`config.mk`:
```
export PLATFORM = ihp-sg13g2
export DESIGN_NAME = quad_enc_counter
export DESIGN_NICKNAME = d
export VERILOG_FILES = /design/src/rtl/quad_pkg.sv /design/src/rtl/quad_in_filt.sv /design/src/rtl/quad_enc_counter.sv
export SDC_FILE = /design/constraint.sdc
export NUM_CORES = 1
export LEC_CHECK = 0
export BUFFER_PORTS_ARGS = -buffer_cell sg13g2_buf_4
export CAP_MARGIN = 40
export CORE_ASPECT_RATIO = 1.2
export CORE_UTILIZATION = 55
export DETAILED_ROUTE_END_ITERATION = 7
export PLACE_DENSITY_LB_ADDON = 0.2
export SKIP_CTS_REPAIR_TIMING = 1
export SYNTH_ARGS = -nofsm -noshare
export SYNTH_HDL_FRONTEND = slang
export SYNTH_HIERARCHICAL = 1
export SYNTH_SLANG_ARGS = --single-unit
```
`constraint.sdc`:
```
create_clock -name clk -period 4.3 [get_ports clk]
set_clock_uncertainty 0.05 [all_clocks]
set_input_delay 0.43 -clock clk [delete_from_list [all_inputs] [get_ports clk]]
set_output_delay 0.43 -clock clk [all_outputs]
set_load 0.02 [all_outputs]
```
`src/rtl/quad_pkg.sv`:
```
// Shared definitions for the quadrature encoder counter:
// step classification codes and the saturating accumulator add.
package quad_pkg;

  typedef enum logic [1:0] {
    STEP_NONE = 2'b00,
    STEP_POS  = 2'b01,
    STEP_NEG  = 2'b10,
    STEP_ERR  = 2'b11
  } step_e;

  // Symmetric clamp to +/-(2^(w-1)-1); callers keep w <= 31 so a+b cannot overflow.
  function automatic logic signed [31:0] sat_add(input logic signed [31:0] a,
                                                 input logic signed [31:0] b,
                                                 input int w);
    logic signed [31:0] lim;
    logic signed [31:0] sum;
    lim = (32'sd1 <<< (w - 1)) - 32'sd1;
    sum = a + b;
    if (sum > lim) return lim;
    if (sum < -lim) return -lim;
    return sum;
  endfunction

endpackage

```
`src/rtl/quad_in_filt.sv`:
```
// Input conditioning for one encoder pin: multi-flop synchroniser followed by a
// glitch filter that only accepts a new level after FILT_LEN consecutive clocks.
module quad_in_filt #(
  parameter int SYNC_STAGES = 2,
  parameter int FILT_LEN    = 4
) (
  input  logic clk,
  input  logic rst_n,
  input  logic pin_i,
  output logic filt_o
);

  localparam int CW = $clog2(FILT_LEN + 1);

  logic [SYNC_STAGES-1:0] sync_q, sync_d;
  logic                   filt_q, filt_d;
  logic [CW-1:0]          cnt_q, cnt_d;
  logic                   s;

  // Any return to the filtered level restarts the qualification count.
  always_comb begin
    sync_d = {sync_q[SYNC_STAGES-2:0], pin_i};
    s      = sync_q[SYNC_STAGES-1];
    filt_d = filt_q;
    cnt_d  = '0;
    if (s != filt_q) begin
      if (cnt_q == CW'(FILT_LEN - 1)) filt_d = s;
      else                            cnt_d  = cnt_q + CW'(1);
    end
  end

  always_ff @(posedge clk or negedge rst_n) begin
    if (!rst_n) begin
      sync_q <= '0;
      filt_q <= 1'b0;
      cnt_q  <= '0;
    end else begin
      sync_q <= sync_d;
      filt_q <= filt_d;
      cnt_q  <= cnt_d;
    end
  end

  assign filt_o = filt_q;

endmodule

```
`src/rtl/quad_enc_counter.sv`:
```
// 4x quadrature position counter with index zeroing, preload, illegal-transition
// tracking and windowed velocity measurement; one instance per wheel.
module quad_enc_counter
  import quad_pkg::*;
#(
  parameter int CNT_W       = 32,
  parameter int SYNC_STAGES = 2,
  parameter int FILT_LEN    = 4,
  parameter int VEL_W       = 16,
  parameter int VEL_WIN     = 50000,
  parameter int DIR_INV     = 0
) (
  input  logic             clk,
  input  logic             rst_n,
  input  logic             quadA,
  input  logic             quadB,
  input  logic             quadI,
  input  logic             idx_clr_en,
  input  logic             cnt_load,
  input  logic [CNT_W-1:0] cnt_load_val,
  input  logic             err_clr,
  output logic [CNT_W-1:0] count,
  output logic             dir,
  output logic             step,
  output logic             idx_seen,
  output logic             err_sticky,
  output logic [7:0]       err_cnt,
  output logic [VEL_W-1:0] vel,
  output logic             vel_valid
);

  localparam int   WIN_W = $clog2(VEL_WIN);
  localparam logic INV   = (DIR_INV != 0);

  logic fa, fb, fi;

  quad_in_filt #(.SYNC_STAGES(SYNC_STAGES), .FILT_LEN(FILT_LEN)) u_filt_a (
    .clk(clk), .rst_n(rst_n), .pin_i(quadA), .filt_o(fa));
  quad_in_filt #(.SYNC_STAGES(SYNC_STAGES), .FILT_LEN(FILT_LEN)) u_filt_b (
    .clk(clk), .rst_n(rst_n), .pin_i(quadB), .filt_o(fb));
  quad_in_filt #(.SYNC_STAGES(SYNC_STAGES), .FILT_LEN(FILT_LEN)) u_filt_i (
    .clk(clk), .rst_n(rst_n), .pin_i(quadI), .filt_o(fi));

  logic [1:0]              ab_prev_q, ab_prev_d;
  logic                    idx_prev_q, idx_prev_d;
  logic [CNT_W-1:0]        count_q, count_d;
  logic                    dir_q, dir_d;
  logic                    step_q, step_d;
  logic                    idx_seen_q, idx_seen_d;
  logic                    err_sticky_q, err_sticky_d;
  logic [7:0]              err_cnt_q, err_cnt_d;
  logic [VEL_W-1:0]        vel_q, vel_d;
  logic                    vel_valid_q, vel_valid_d;
  logic signed [VEL_W-1:0] acc_q, acc_d;
  logic [WIN_W-1:0]        win_q, win_d;

  step_e              step_code;
  logic               idx_rise;
  logic signed [31:0] step_delta;
  logic signed [31:0] acc_sum;

  // Direction comes from the new A against the old B; both bits flipping is a missed state.
  always_comb begin
    step_code = STEP_NONE;
    case ({fa, fb} ^ ab_prev_q)
      2'b00:   step_code = STEP_NONE;
      2'b11:   step_code = STEP_ERR;
      default: step_code = ((fa ^ ab_prev_q[0]) ^ INV) ? STEP_POS : STEP_NEG;
    endcase
    idx_rise   = fi & ~idx_prev_q;
    step_delta = (step_code == STEP_POS) ? 32'sd1 :
                 (step_code == STEP_NEG) ? -32'sd1 : 32'sd0;

    ab_prev_d  = {fa, fb};
    idx_prev_d = fi;
    idx_seen_d = idx_rise;
    step_d     = (step_code == STEP_POS) || (step_code == STEP_NEG);
    dir_d      = (step_code == STEP_POS) ? 1'b1 :
                 (step_code == STEP_NEG) ? 1'b0 : dir_q;

    count_d = count_q;
    if (cnt_load)                     count_d = cnt_load_val;
    else if (idx_rise && idx_clr_en)  count_d = '0;
    else if (step_code == STEP_POS)   count_d = count_q + CNT_W'(1);
    else if (step_code == STEP_NEG)   count_d = count_q - CNT_W'(1);

    err_sticky_d = err_sticky_q;
    err_cnt_d    = err_cnt_q;
    if (err_clr) begin
      err_sticky_d = (step_code == STEP_ERR);
      err_cnt_d    = (step_code == STEP_ERR) ? 8'd1 : 8'd0;
    end else if (step_code == STEP_ERR) begin
      err_sticky_d = 1'b1;
      err_cnt_d    = (err_cnt_q == 8'hFF) ? 8'hFF : err_cnt_q + 8'd1;
    end

    // The closing cycle of a window folds its own step into the published result.
    acc_sum     = sat_add(32'(acc_q), step_delta, VEL_W);
    vel_d       = vel_q;
    vel_valid_d = 1'b0;
    if (win_q == WIN_W'(VEL_WIN - 1)) begin
      vel_d       = VEL_W'(acc_sum);
      vel_valid_d = 1'b1;
      acc_d       = '0;
      win_d       = '0;
    end else begin
      acc_d = VEL_W'(acc_sum);
      win_d = win_q + WIN_W'(1);
    end
  end

  always_ff @(posedge clk or negedge rst_n) begin
    if (!rst_n) begin
      ab_prev_q    <= '0;
      idx_prev_q   <= 1'b0;
      count_q      <= '0;
      dir_q        <= 1'b0;
      step_q       <= 1'b0;
      idx_seen_q   <= 1'b0;
      err_sticky_q <= 1'b0;
      err_cnt_q    <= '0;
      vel_q        <= '0;
      vel_valid_q  <= 1'b0;
      acc_q        <= '0;
      win_q        <= '0;
    end else begin
      ab_prev_q    <= ab_prev_d;
      idx_prev_q   <= idx_prev_d;
      count_q      <= count_d;
      dir_q        <= dir_d;
      step_q       <= step_d;
      idx_seen_q   <= idx_seen_d;
      err_sticky_q <= err_sticky_d;
      err_cnt_q    <= err_cnt_d;
      vel_q        <= vel_d;
      vel_valid_q  <= vel_valid_d;
      acc_q        <= acc_d;
      win_q        <= win_d;
    end
  end

  assign count      = count_q;
  assign dir        = dir_q;
  assign step       = step_q;
  assign idx_seen   = idx_seen_q;
  assign err_sticky = err_sticky_q;
  assign err_cnt    = err_cnt_q;
  assign vel        = vel_q;
  assign vel_valid  = vel_valid_q;

endmodule

```
==> results of run 1 <==
==> sequential cells by signal, summed over array words and instances (netlist names), 2 cells and up <==
register / count
u_filt_i/sync_q: 2
ab_prev_q: 2
u_filt_a/cnt_q: 3
win_q: 16
err_cnt: 8
acc_q: 16
u_filt_a/sync_q: 2
u_filt_b/sync_q: 2
count: 32
u_filt_b/cnt_q: 3
vel: 16
u_filt_i/cnt_q: 3
==> final cells by class <==
class                      count  area [um^2]  share of cell area, %
multi-input combinational    585         5721                  38.41
clock inverter                14        76.20                 0.5117
timing repair buffer         161         1896                  12.73
sequential                   114         5585                  37.50
inverter                      20        110.7                 0.7432
clock buffer                  49         1504                  10.10
==> cell usage after synthesis (all sizes together), types with 5 or more instances <==
cell      n  share of area [%]
a21o      6               0.63
a21oi    84                6.3
a22oi    22                2.0
and2     25                1.9
and3     13                1.4
and4     13                1.6
buf      56                5.4
dfrbpq  114                 46
inv      20               0.92
mux2     18                2.7
nand2   121                7.3
nand2b    9               0.68
nand3    23                1.7
nand3b    7               0.74
nand4    15                1.4
nor2     72                4.4
nor2b    11               0.86
nor3     25                2.1
nor4     17                1.8
o21ai    51                3.8
or3       5               0.53
xnor2    31                3.7
xor2     10                1.2
==> power by group through the flow <==
stage / sequential, W / clock (W) / combinational (W)
after floorplan: 0.00203 / 0 / 0.00109
after global placement: 0.00205 / 0 / 0.00149
after detailed placement: 0.00207 / 0 / 0.00154
after CTS: 0.00206 / 0.00156 / 0.00156
after global routing: 0.00210 / 0.00162 / 0.00174
final: 0.00206 / 0.00155 / 0.00158
==> cell families (layout without fill, tap and decap cells) <==
group | after synthesis | count (layout) | share of synthesized area (%)
mux | 18 | 18 | 2.703
flops | 114 | 114 | 46.22
compound gates | 166 | 166 | 13.10
buf+inv | 77 | 244 | 6.442
xor+xnor | 41 | 41 | 4.925
simple gates | 360 | 360 | 26.61
==> worst max-delay path: cells and delay by family (launching register included) <==
| family | cells | cell delay [ns] |
|---|---|---|
| AO/OA/AOI/OAI | 3 | 0.66 |
| AND/OR/NAND/NOR | 4 | 0.61 |
| buffers and inverters | 2 | 0.50 |
| XOR/XNOR | 1 | 0.33 |
| flip-flops | 1 | 0.24 |
==> how the worst max path moves through the flow <==
stage,cells past startpoint,slack [ns],startpoint,to
after global routing,10,1.61,u_filt_b/filt_o$_DFFE_PN0P_,vel[14]$_DFFE_PN0P_
after detailed placement,10,1.86,u_filt_b/filt_o$_DFFE_PN0P_,vel[2]$_DFFE_PN0P_
after floorplan,11,2.53,acc_q[0]$_DFF_PN0_,vel[12]$_DFFE_PN0P_
after global placement,10,2.00,u_filt_a/filt_o$_DFFE_PN0P_,vel[13]$_DFFE_PN0P_
after CTS,10,1.83,u_filt_b/filt_o$_DFFE_PN0P_,vel[2]$_DFFE_PN0P_
final,10,1.79,u_filt_b/filt_o$_DFFE_PN0P_,vel[11]$_DFFE_PN0P_
==> stage by stage <==
stage,std cells,hold slack [ns]
floorplan,776,0.1336
global placement,880,0.1378
detailed placement,880,0.1394
CTS,943,0.08279
global route,943,0.05073
finish,943,0.1022
==> routing by layer <==
layer,vias to the layer above,track usage [%]
Metal5,-,0
Metal4,2,0.6532
Metal3,246,14.51
Metal2,2962,28.97
Metal1,3096,-
==> impl_metrics.yaml, run 1 <==
outcome:
  outcome: "finished with violations"
  violations: "max-fanout violations"
floorplan:
  rows: 42
  die_h_um: 197.4
  io_pins: 101
  nWellTaps: 0
  die_x_um: 170.3
  initial_core_util_pct: 56.43
  dieArea_um2: 33610
  core-area_um2: 21410
routing:
  metal2_length_um: 14290
  drc: 0
  wl_um: 26090
  dr.max_layer_used: "Metal5"
  drt-pass1-iter-count: 5
  drt_iter0_drc: 501
  routedWlPerCell_um: 27.67
  vias_per_cell: 6.687
  ant_nets: 0
  route.metal3.wl_um: 10230
  wl_metal4_um: 1553
  detailroute.via_count: 6306
setup_path:
  critPathRequiredTime_ns: 4.49
  crit_chain: "xor2_1, buf_1, and3_1, nand4_1, and2_1, a21oi_1, nand4_1, a221oi_1, buf_1, o21ai_1"
  worst_ep_arrival_time_ns: 2.70
  worstPathMaxFanout: 8
  ff2ff_path_depth: 10
  max_stage_delay_ns: 0.49
  path_class: "flip-flop to flip-flop"
  startpoint_type: "flip-flop"
  end_kind: "flip-flop"
  r2r_slack_ns: 1.79
  reg2reg_from: "u_filt_b/filt_o$_DFFE_PN0P_"
  r2r_end: "vel[11]$_DFFE_PN0P_"
  crit_path_top_delay_cell: "a221oi_1"
layout:
  drive_gt1_share_pct: 17.18
  final_common_cell: "nand2_1"
  nNetsFinal: 971
  area_growth_pct: 23.24
  antennaDiodeCount: 0
  final_cell_mix: "nand2_1, dfrbpq_1, buf_4"
  fillers: 988
  final_area_um2: 14890
  fin_util_pct: 69.55
clocking:
  clock_latency_ns: 0.37
  ctsRootBufferMaster: "buf_8"
  cts_made_buffers: 49
  tritoncts: "built"
  clk_path_buf_depth: 3
  htreeDepth: 5
  cts.clk_slew.worst_paths_ns: 0.02
  cts.sink_count: 114
power:
  ir_worst_vdd_mv: 4.483
  fin_total_pwr_w: 0.005194
  clkPwrFrac_pct: 29.9
  p_sw_w: 0.001654
  internal-power_w: 0.003539
  powerDensity_nw_per_um2: 348.8
  power_frac_comb_pct: 30.5
  leakage_nw: 527.4
  power.share.sequential_pct: 39.7
  swShare_pct: 31.85
min_path:
  worstHoldStart: "quadA"
  holdPathEnd: "u_filt_a/sync_q[0]$_DFF_PN0_"
  whs_path_depth: 1
  hp-class: "primary input to flip-flop"
synthesis:
  syn_nets: 816
  ys_ff_latch: 114
  synth_warnings: 6
  dominantRegCellSynth: "dfrbpq_1"
  synth.distinct_cells: 38
  syn_area_um2: 12080
  syn_inst: 776
  syn_area_per_cell_um2: 15.57
  seq_area_frac_synth_pct: 46.22
sta:
  worstMarginPinSlew_ns: 0.5475
  rsz0062_at_grt: "no"
  setup_viol: 0
  hold_viol: 0
  worst_slack_ns: 1.789
  fin_crit_sh_pct: 58.39
  slew_viol_final: 0
  tns_ns: 0
  max_freq_mhz: 398.3
  maxSlewHeadroom_pct: 78.16
  fin_crit_ns: 2.511
  drv_fanout: 1
grt:
  antenna_found_initial: 0
  grt_pass1_wl_um: 41840
  grt_pass1_vias: 6199
  grt_max_degree: 17
  track_usage_pct: 10.64
  grt_overflow_total: 0
place:
  dp_slack_ns: 1.857
  post_dp_cell_area_um2: 13310
  dp_hpwl_um: 19350
  io_buffers: 100
  place_congestion: 0.5207
run:
  maxCapViolations: 0
No activity file was read; power rests on OpenSTA's default activity.
==> run 2, diff against run 1 <==
CORE_UTILIZATION = 53   (was 55)
clock period = 2.2 ns   (was 4.3 ns; I/O delays follow)
==> run 2 against run 1 <==
The run still ends with max-fanout violations unresolved. Clock power is 95% higher. Fmax up 22%. Combinational power up 100%. Via count increased by 1.2%. Power grew 96%. Worst hold slack worse by 0.10 ns. Non-clock buffer count rose by 29. Critical path depth is 1 lower. Clock-buffer cell count unchanged. Die area increased by 3.0%. Sequential cell count did not move. Register-to-register slack lost 1.6 ns.
==> impl_metrics.yaml, run 2 (synthesized netlist as in run 1, its figures left out) <==
outcome:
  violations: "max-fanout violations"
  outcome: "finished with violations"
place:
  io_buffers: 100
  dp.cells: 888
  dp_hpwl_um: 19450
  dp_slack_ns: 0.1163
  place_congestion: 0.5304
grt:
  grt_pass1_vias: 6152
  antenna_found_initial: 0
  grt_overflow_total: 0
  grt_pass1_wl_um: 40950
  grt_max_degree: 17
  track_usage_pct: 10.10
sta:
  maxSlewHeadroom_pct: 85.22
  max_freq_mhz: 487.1
  setup_viol: 0
  fin_crit_ns: 2.053
  slew_viol_final: 0
  hold_viol: 0
  drv_fanout: 1
  fin_crit_sh_pct: 93.32
  worst_slack_ns: 0.1469
  worstMarginPinSlew_ns: 0.3707
layout:
  final_cell_mix: "nand2_1, dfrbpq_1, buf_4"
  final_common_cell: "nand2_1"
  area_growth_pct: 26.40
  antennaDiodeCount: 0
  stdcell_count: 972
  nNetsFinal: 1000
  drive_gt1_share_pct: 16.56
  largest_reg_flops: 32
setup_path:
  end_kind: "flip-flop"
  path_class: "flip-flop to flip-flop"
  critPathRequiredTime_ns: 2.39
  reg2reg_from: "acc_q[5]$_DFF_PN0_"
  startpoint_type: "flip-flop"
  r2r_slack_ns: 0.15
  crit_chain: "nand4_1, nor4_2, a22oi_1, xnor2_1, nor4_2, nand4_1, a221oi_1, buf_1, o21ai_1"
  crit_family: "simple AND/OR/NAND/NOR gates"
  crit_buf_inv: 1
  worstPathMaxFanout: 8
  worst_ep_arrival_time_ns: 2.24
  ff2ff_path_depth: 9
  max_stage_delay_ns: 0.26
  r2r_end: "vel[10]$_DFFE_PN0P_"
  crit_path_top_delay_cell: "dfrbpq_1"
  path_depth: 9
power:
  ir_worst_vdd_mv: 16.11
  powerDensity_nw_per_um2: 666.4
  fin_total_pwr_w: 0.01018
  leakage_nw: 563.7
routing:
  routedWlPerCell_um: 26.65
  ant_nets: 0
  vias_per_cell: 6.565
  wl_metal4_um: 1382
  drt-pass1-iter-count: 4
  route.metal3.wl_um: 10510
  drt_iter0_drc: 454
  detailroute.via_count: 6381
  metal2_length_um: 14000
  wl_um: 25900
  drc: 0
floorplan:
  io_pins: 101
  rows: 43
  initial_core_util_pct: 54.16
  nWellTaps: 0
  die_h_um: 200.4
  die_x_um: 172.8
  core-area_um2: 22310
  dieArea_um2: 34640
run:
  maxCapViolations: 0
min_path:
  hp-class: "primary input to flip-flop"
  holdPathEnd: "count[25]$_DFFE_PN0P_"
  whs_path_depth: 3
  worstHoldStart: "cnt_load_val[25]"
clocking:
  htreeDepth: 5
  cts.sink_count: 114
  cts_made_buffers: 49
  tritoncts: "built"
  cts.clk_slew.worst_paths_ns: 0.02
  clock_latency_ns: 0.37
  clk_path_buf_depth: 3
  ctsRootBufferMaster: "buf_8"
[run 2: changes by cell type in the layout (fill, tap and decap cells not counted)]
cell           change
buf_1             +11
buf_2              -1
dlygate4sd3_1     +19
[run 2: cell type report]
class                   count  area [um^2]
multi-input cells         585         5721
clock inverters            14        76.20
repair buffers            190         2277
flip-flops and latches    114         5585
fillers                  1044         7040
inverters                  20        110.7
clock buffers              49         1504
[run 2: worst max-delay path by stage]
stage,start,endpoint,slack (ns)
3_3_place_gp,u_filt_b/filt_o$_DFFE_PN0P_,vel[8]$_DFFE_PN0P_,0.21
2_1_floorplan,acc_q[0]$_DFF_PN0_,vel[12]$_DFFE_PN0P_,0.43
4_1_cts,u_filt_b/filt_o$_DFFE_PN0P_,vel[9]$_DFFE_PN0P_,0.05
5_1_grt,u_filt_b/filt_o$_DFFE_PN0P_,vel[8]$_DFFE_PN0P_,-0.0007
3_5_place_dp,u_filt_b/filt_o$_DFFE_PN0P_,vel[9]$_DFFE_PN0P_,0.12
6_report,acc_q[5]$_DFF_PN0_,vel[10]$_DFFE_PN0P_,0.15
[run 2: layer usage]
layer,GRT usage (%),vias up,part of all wire (%)
Metal3,13.99,256,41
Metal2,27.92,2963,54
Metal5,0,-,0.035
Metal1,-,3158,-
Metal4,0.4694,4,5.3
[run 2: worst min-delay path, stage by stage]
cell,delay (ns)
buf_4,0.06
nand2_1,0.05
a21oi_1,0.05
[run 2: power breakdown]
part	total (W)	switching, W	internal (W)
clock network	0.00302	0.000848	0.00217
logic	0.00316	0.00191	0.00124
registers	0.00401	0.000452	0.00355
[run 2: stage by stage]
step | hold slack, ns | setup TNS (ns) | area (um^2) | utilization [%]
6_report | 0.001492 | 0 | 15270 | 68.45
5_1_grt | -0.004000 | -0.0007272 | 15270 | 68.45
4_1_cts | -0.1338 | 0 | 14950 | 66.99
3_5_place_dp | 0.1342 | 0 | 13370 | 59.91
3_3_place_gp | 0.1367 | 0 | 13370 | 59.91
2_1_floorplan | 0.1336 | 0 | 12080 | -
==> run 3, diff against run 2 <==
CORE_MARGIN = 25   (was unset)
==> run 3 against run 2 <==
The run still ends with max-fanout violations unresolved. Worst setup slack got worse by 0.0082 ns. Largest power group unchanged. Utilization increased by 0.31 points. Die area increased by 17%. Power about the same. Non-clock buffer count increased by 7. First-iteration DRC count decreased by 2.9%. Via count increased by 0.56%. Critical endpoint is now vel[6]$_DFFE_PN0P_. Worst hold slack improved by 0.012 ns. Fmax decreased by 0.40%. Sequential share of layout area decreased by 0.16 points.
==> impl_metrics.yaml, run 3 (synthesized netlist as in run 1, its figures left out) <==
setup_path:
  ff2ff_path_depth: 10
  worstPathMaxFanout: 8
  critPathRequiredTime_ns: 2.39
  worst_ep_arrival_time_ns: 2.25
  r2r_slack_ns: 0.14
  startpoint: "u_filt_b/filt_o$_DFFE_PN0P_"
  r2r_end: "vel[6]$_DFFE_PN0P_"
  end_kind: "flip-flop"
  startpoint_type: "flip-flop"
  reg2reg_from: "u_filt_b/filt_o$_DFFE_PN0P_"
  path_class: "flip-flop to flip-flop"
clocking:
  cts_made_buffers: 49
  ctsRootBufferMaster: "buf_8"
  cts.sink_count: 114
  cts.clk_slew.worst_paths_ns: 0.03
  tritoncts: "built"
  clock_latency_ns: 0.37
  clk_path_buf_depth: 3
  htreeDepth: 5
floorplan:
  core-area_um2: 22310
  die_x_um: 187.8
  die_h_um: 215.4
  nWellTaps: 0
  io_pins: 101
  rows: 43
  dieArea_um2: 40460
  initial_core_util_pct: 54.16
layout:
  final_common_cell: "nand2_1"
  largest_reg_flops: 32
  nNetsFinal: 1007
  final_cell_mix: "nand2_1, dfrbpq_1, buf_4"
  area_growth_pct: 26.97
  drive_gt1_share_pct: 16.96
  antennaDiodeCount: 0
outcome:
  violations: "max-fanout violations"
  outcome: "finished with violations"
sta:
  maxSlewHeadroom_pct: 84.10
  fin_crit_ns: 2.061
  hold_viol: 0
  max_freq_mhz: 485.1
  drv_fanout: 1
  slew_viol_final: 0
  setup_viol: 0
  rsz0062_at_grt: "no"
  worst_slack_ns: 0.1387
  tns_ns: 0
  worstMarginPinSlew_ns: 0.3986
  fin_crit_sh_pct: 93.70
grt:
  grt_overflow_total: 0
  grt_max_degree: 17
  grt_pass1_wl_um: 40860
  grt_pass1_vias: 6125
  antenna_found_initial: 0
  track_usage_pct: 8.579
routing:
  wl_um: 26520
  vias_per_cell: 6.555
  routedWlPerCell_um: 27.08
  drt-pass1-iter-count: 4
  drc: 0
  drt_iter0_drc: 441
  detailroute.via_count: 6417
  ant_nets: 0
place:
  dp_hpwl_um: 20060
  dp_slack_ns: 0.06062
  io_buffers: 100
  place_congestion: 0.5472
min_path:
  hp-class: "primary input to flip-flop"
  holdPathEnd: "count[6]$_DFFE_PN0P_"
  whs_path_depth: 3
  worstHoldStart: "cnt_load_val[6]"
power:
  ir_worst_vdd_mv: 20.95
  leakage_nw: 563.1
  fin_total_pwr_w: 0.01019
  powerDensity_nw_per_um2: 663.8
run:
  maxCapViolations: 0
[run 3: changes by cell type in the layout (fill, tap and decap cells not counted), sizes merged]
cell | previous run | this run
buf | 220 | 226
dlygate4sd3 | 19 | 20
[run 3: through the flow]
step	hold WS [ns]	cells	area [um^2]	utilization, %
6_report	0.01384	979	15340	68.76
5_1_grt	0.0004016	979	15340	68.76
4_1_cts	-0.1212	951	14950	67.01
3_5_place_dp	0.1359	888	13370	59.93
3_3_place_gp	0.1379	888	13370	59.93
2_1_floorplan	0.1336	776	12080	-
[run 3: area by class of cell]
class / instances / area [um^2]
sequential: 114 / 5585
multi-input combinational: 585 / 5721
clock inverter: 14 / 76.20
fill: 1028 / 6971
clock buffer: 49 / 1504
timing repair buffer: 197 / 2346
inverter: 20 / 110.7
[run 3: per-layer routing]
| metal | up-vias | GRT usage [%] | wire length [um] |
|---|---|---|---|
| Metal1 | 3176 | - | - |
| Metal2 | 3008 | 23.76 | 14690 |
| Metal3 | 226 | 11.96 | 10640 |
| Metal5 | - | 0 | 33 |
| Metal4 | 7 | 0.1115 | 1156 |
[run 3: how the worst max path moves through the flow]
stage / endpoint / slack, ns / cells past startpoint
3_3_place_gp: vel[14]$_DFFE_PN0P_ / 0.19 / 10
2_1_floorplan: vel[12]$_DFFE_PN0P_ / 0.43 / 11
5_1_grt: vel[6]$_DFFE_PN0P_ / 0.002 / 10
6_report: vel[6]$_DFFE_PN0P_ / 0.14 / 10
4_1_cts: vel[6]$_DFFE_PN0P_ / 0.006 / 9
3_5_place_dp: vel[6]$_DFFE_PN0P_ / 0.06 / 9
[run 3: critical path, cell delays in order, from the launching register on]
cell and delay (ns):
dfrbpq_1 0.23, xor2_1 0.18, buf_1 0.12, nor4_2 0.22, a22oi_1 0.16, xnor2_1 0.16
nor4_2 0.16, nand4_1 0.15, a221oi_1 0.25, buf_2 0.18, o21ai_1 0.08
[run 3: report_power, final]
part	switching, W	internal [W]	total (W)
clock	0.000852	0.00217	0.00302
combinational	0.00191	0.00124	0.00315
sequential	0.000458	0.00355	0.00401
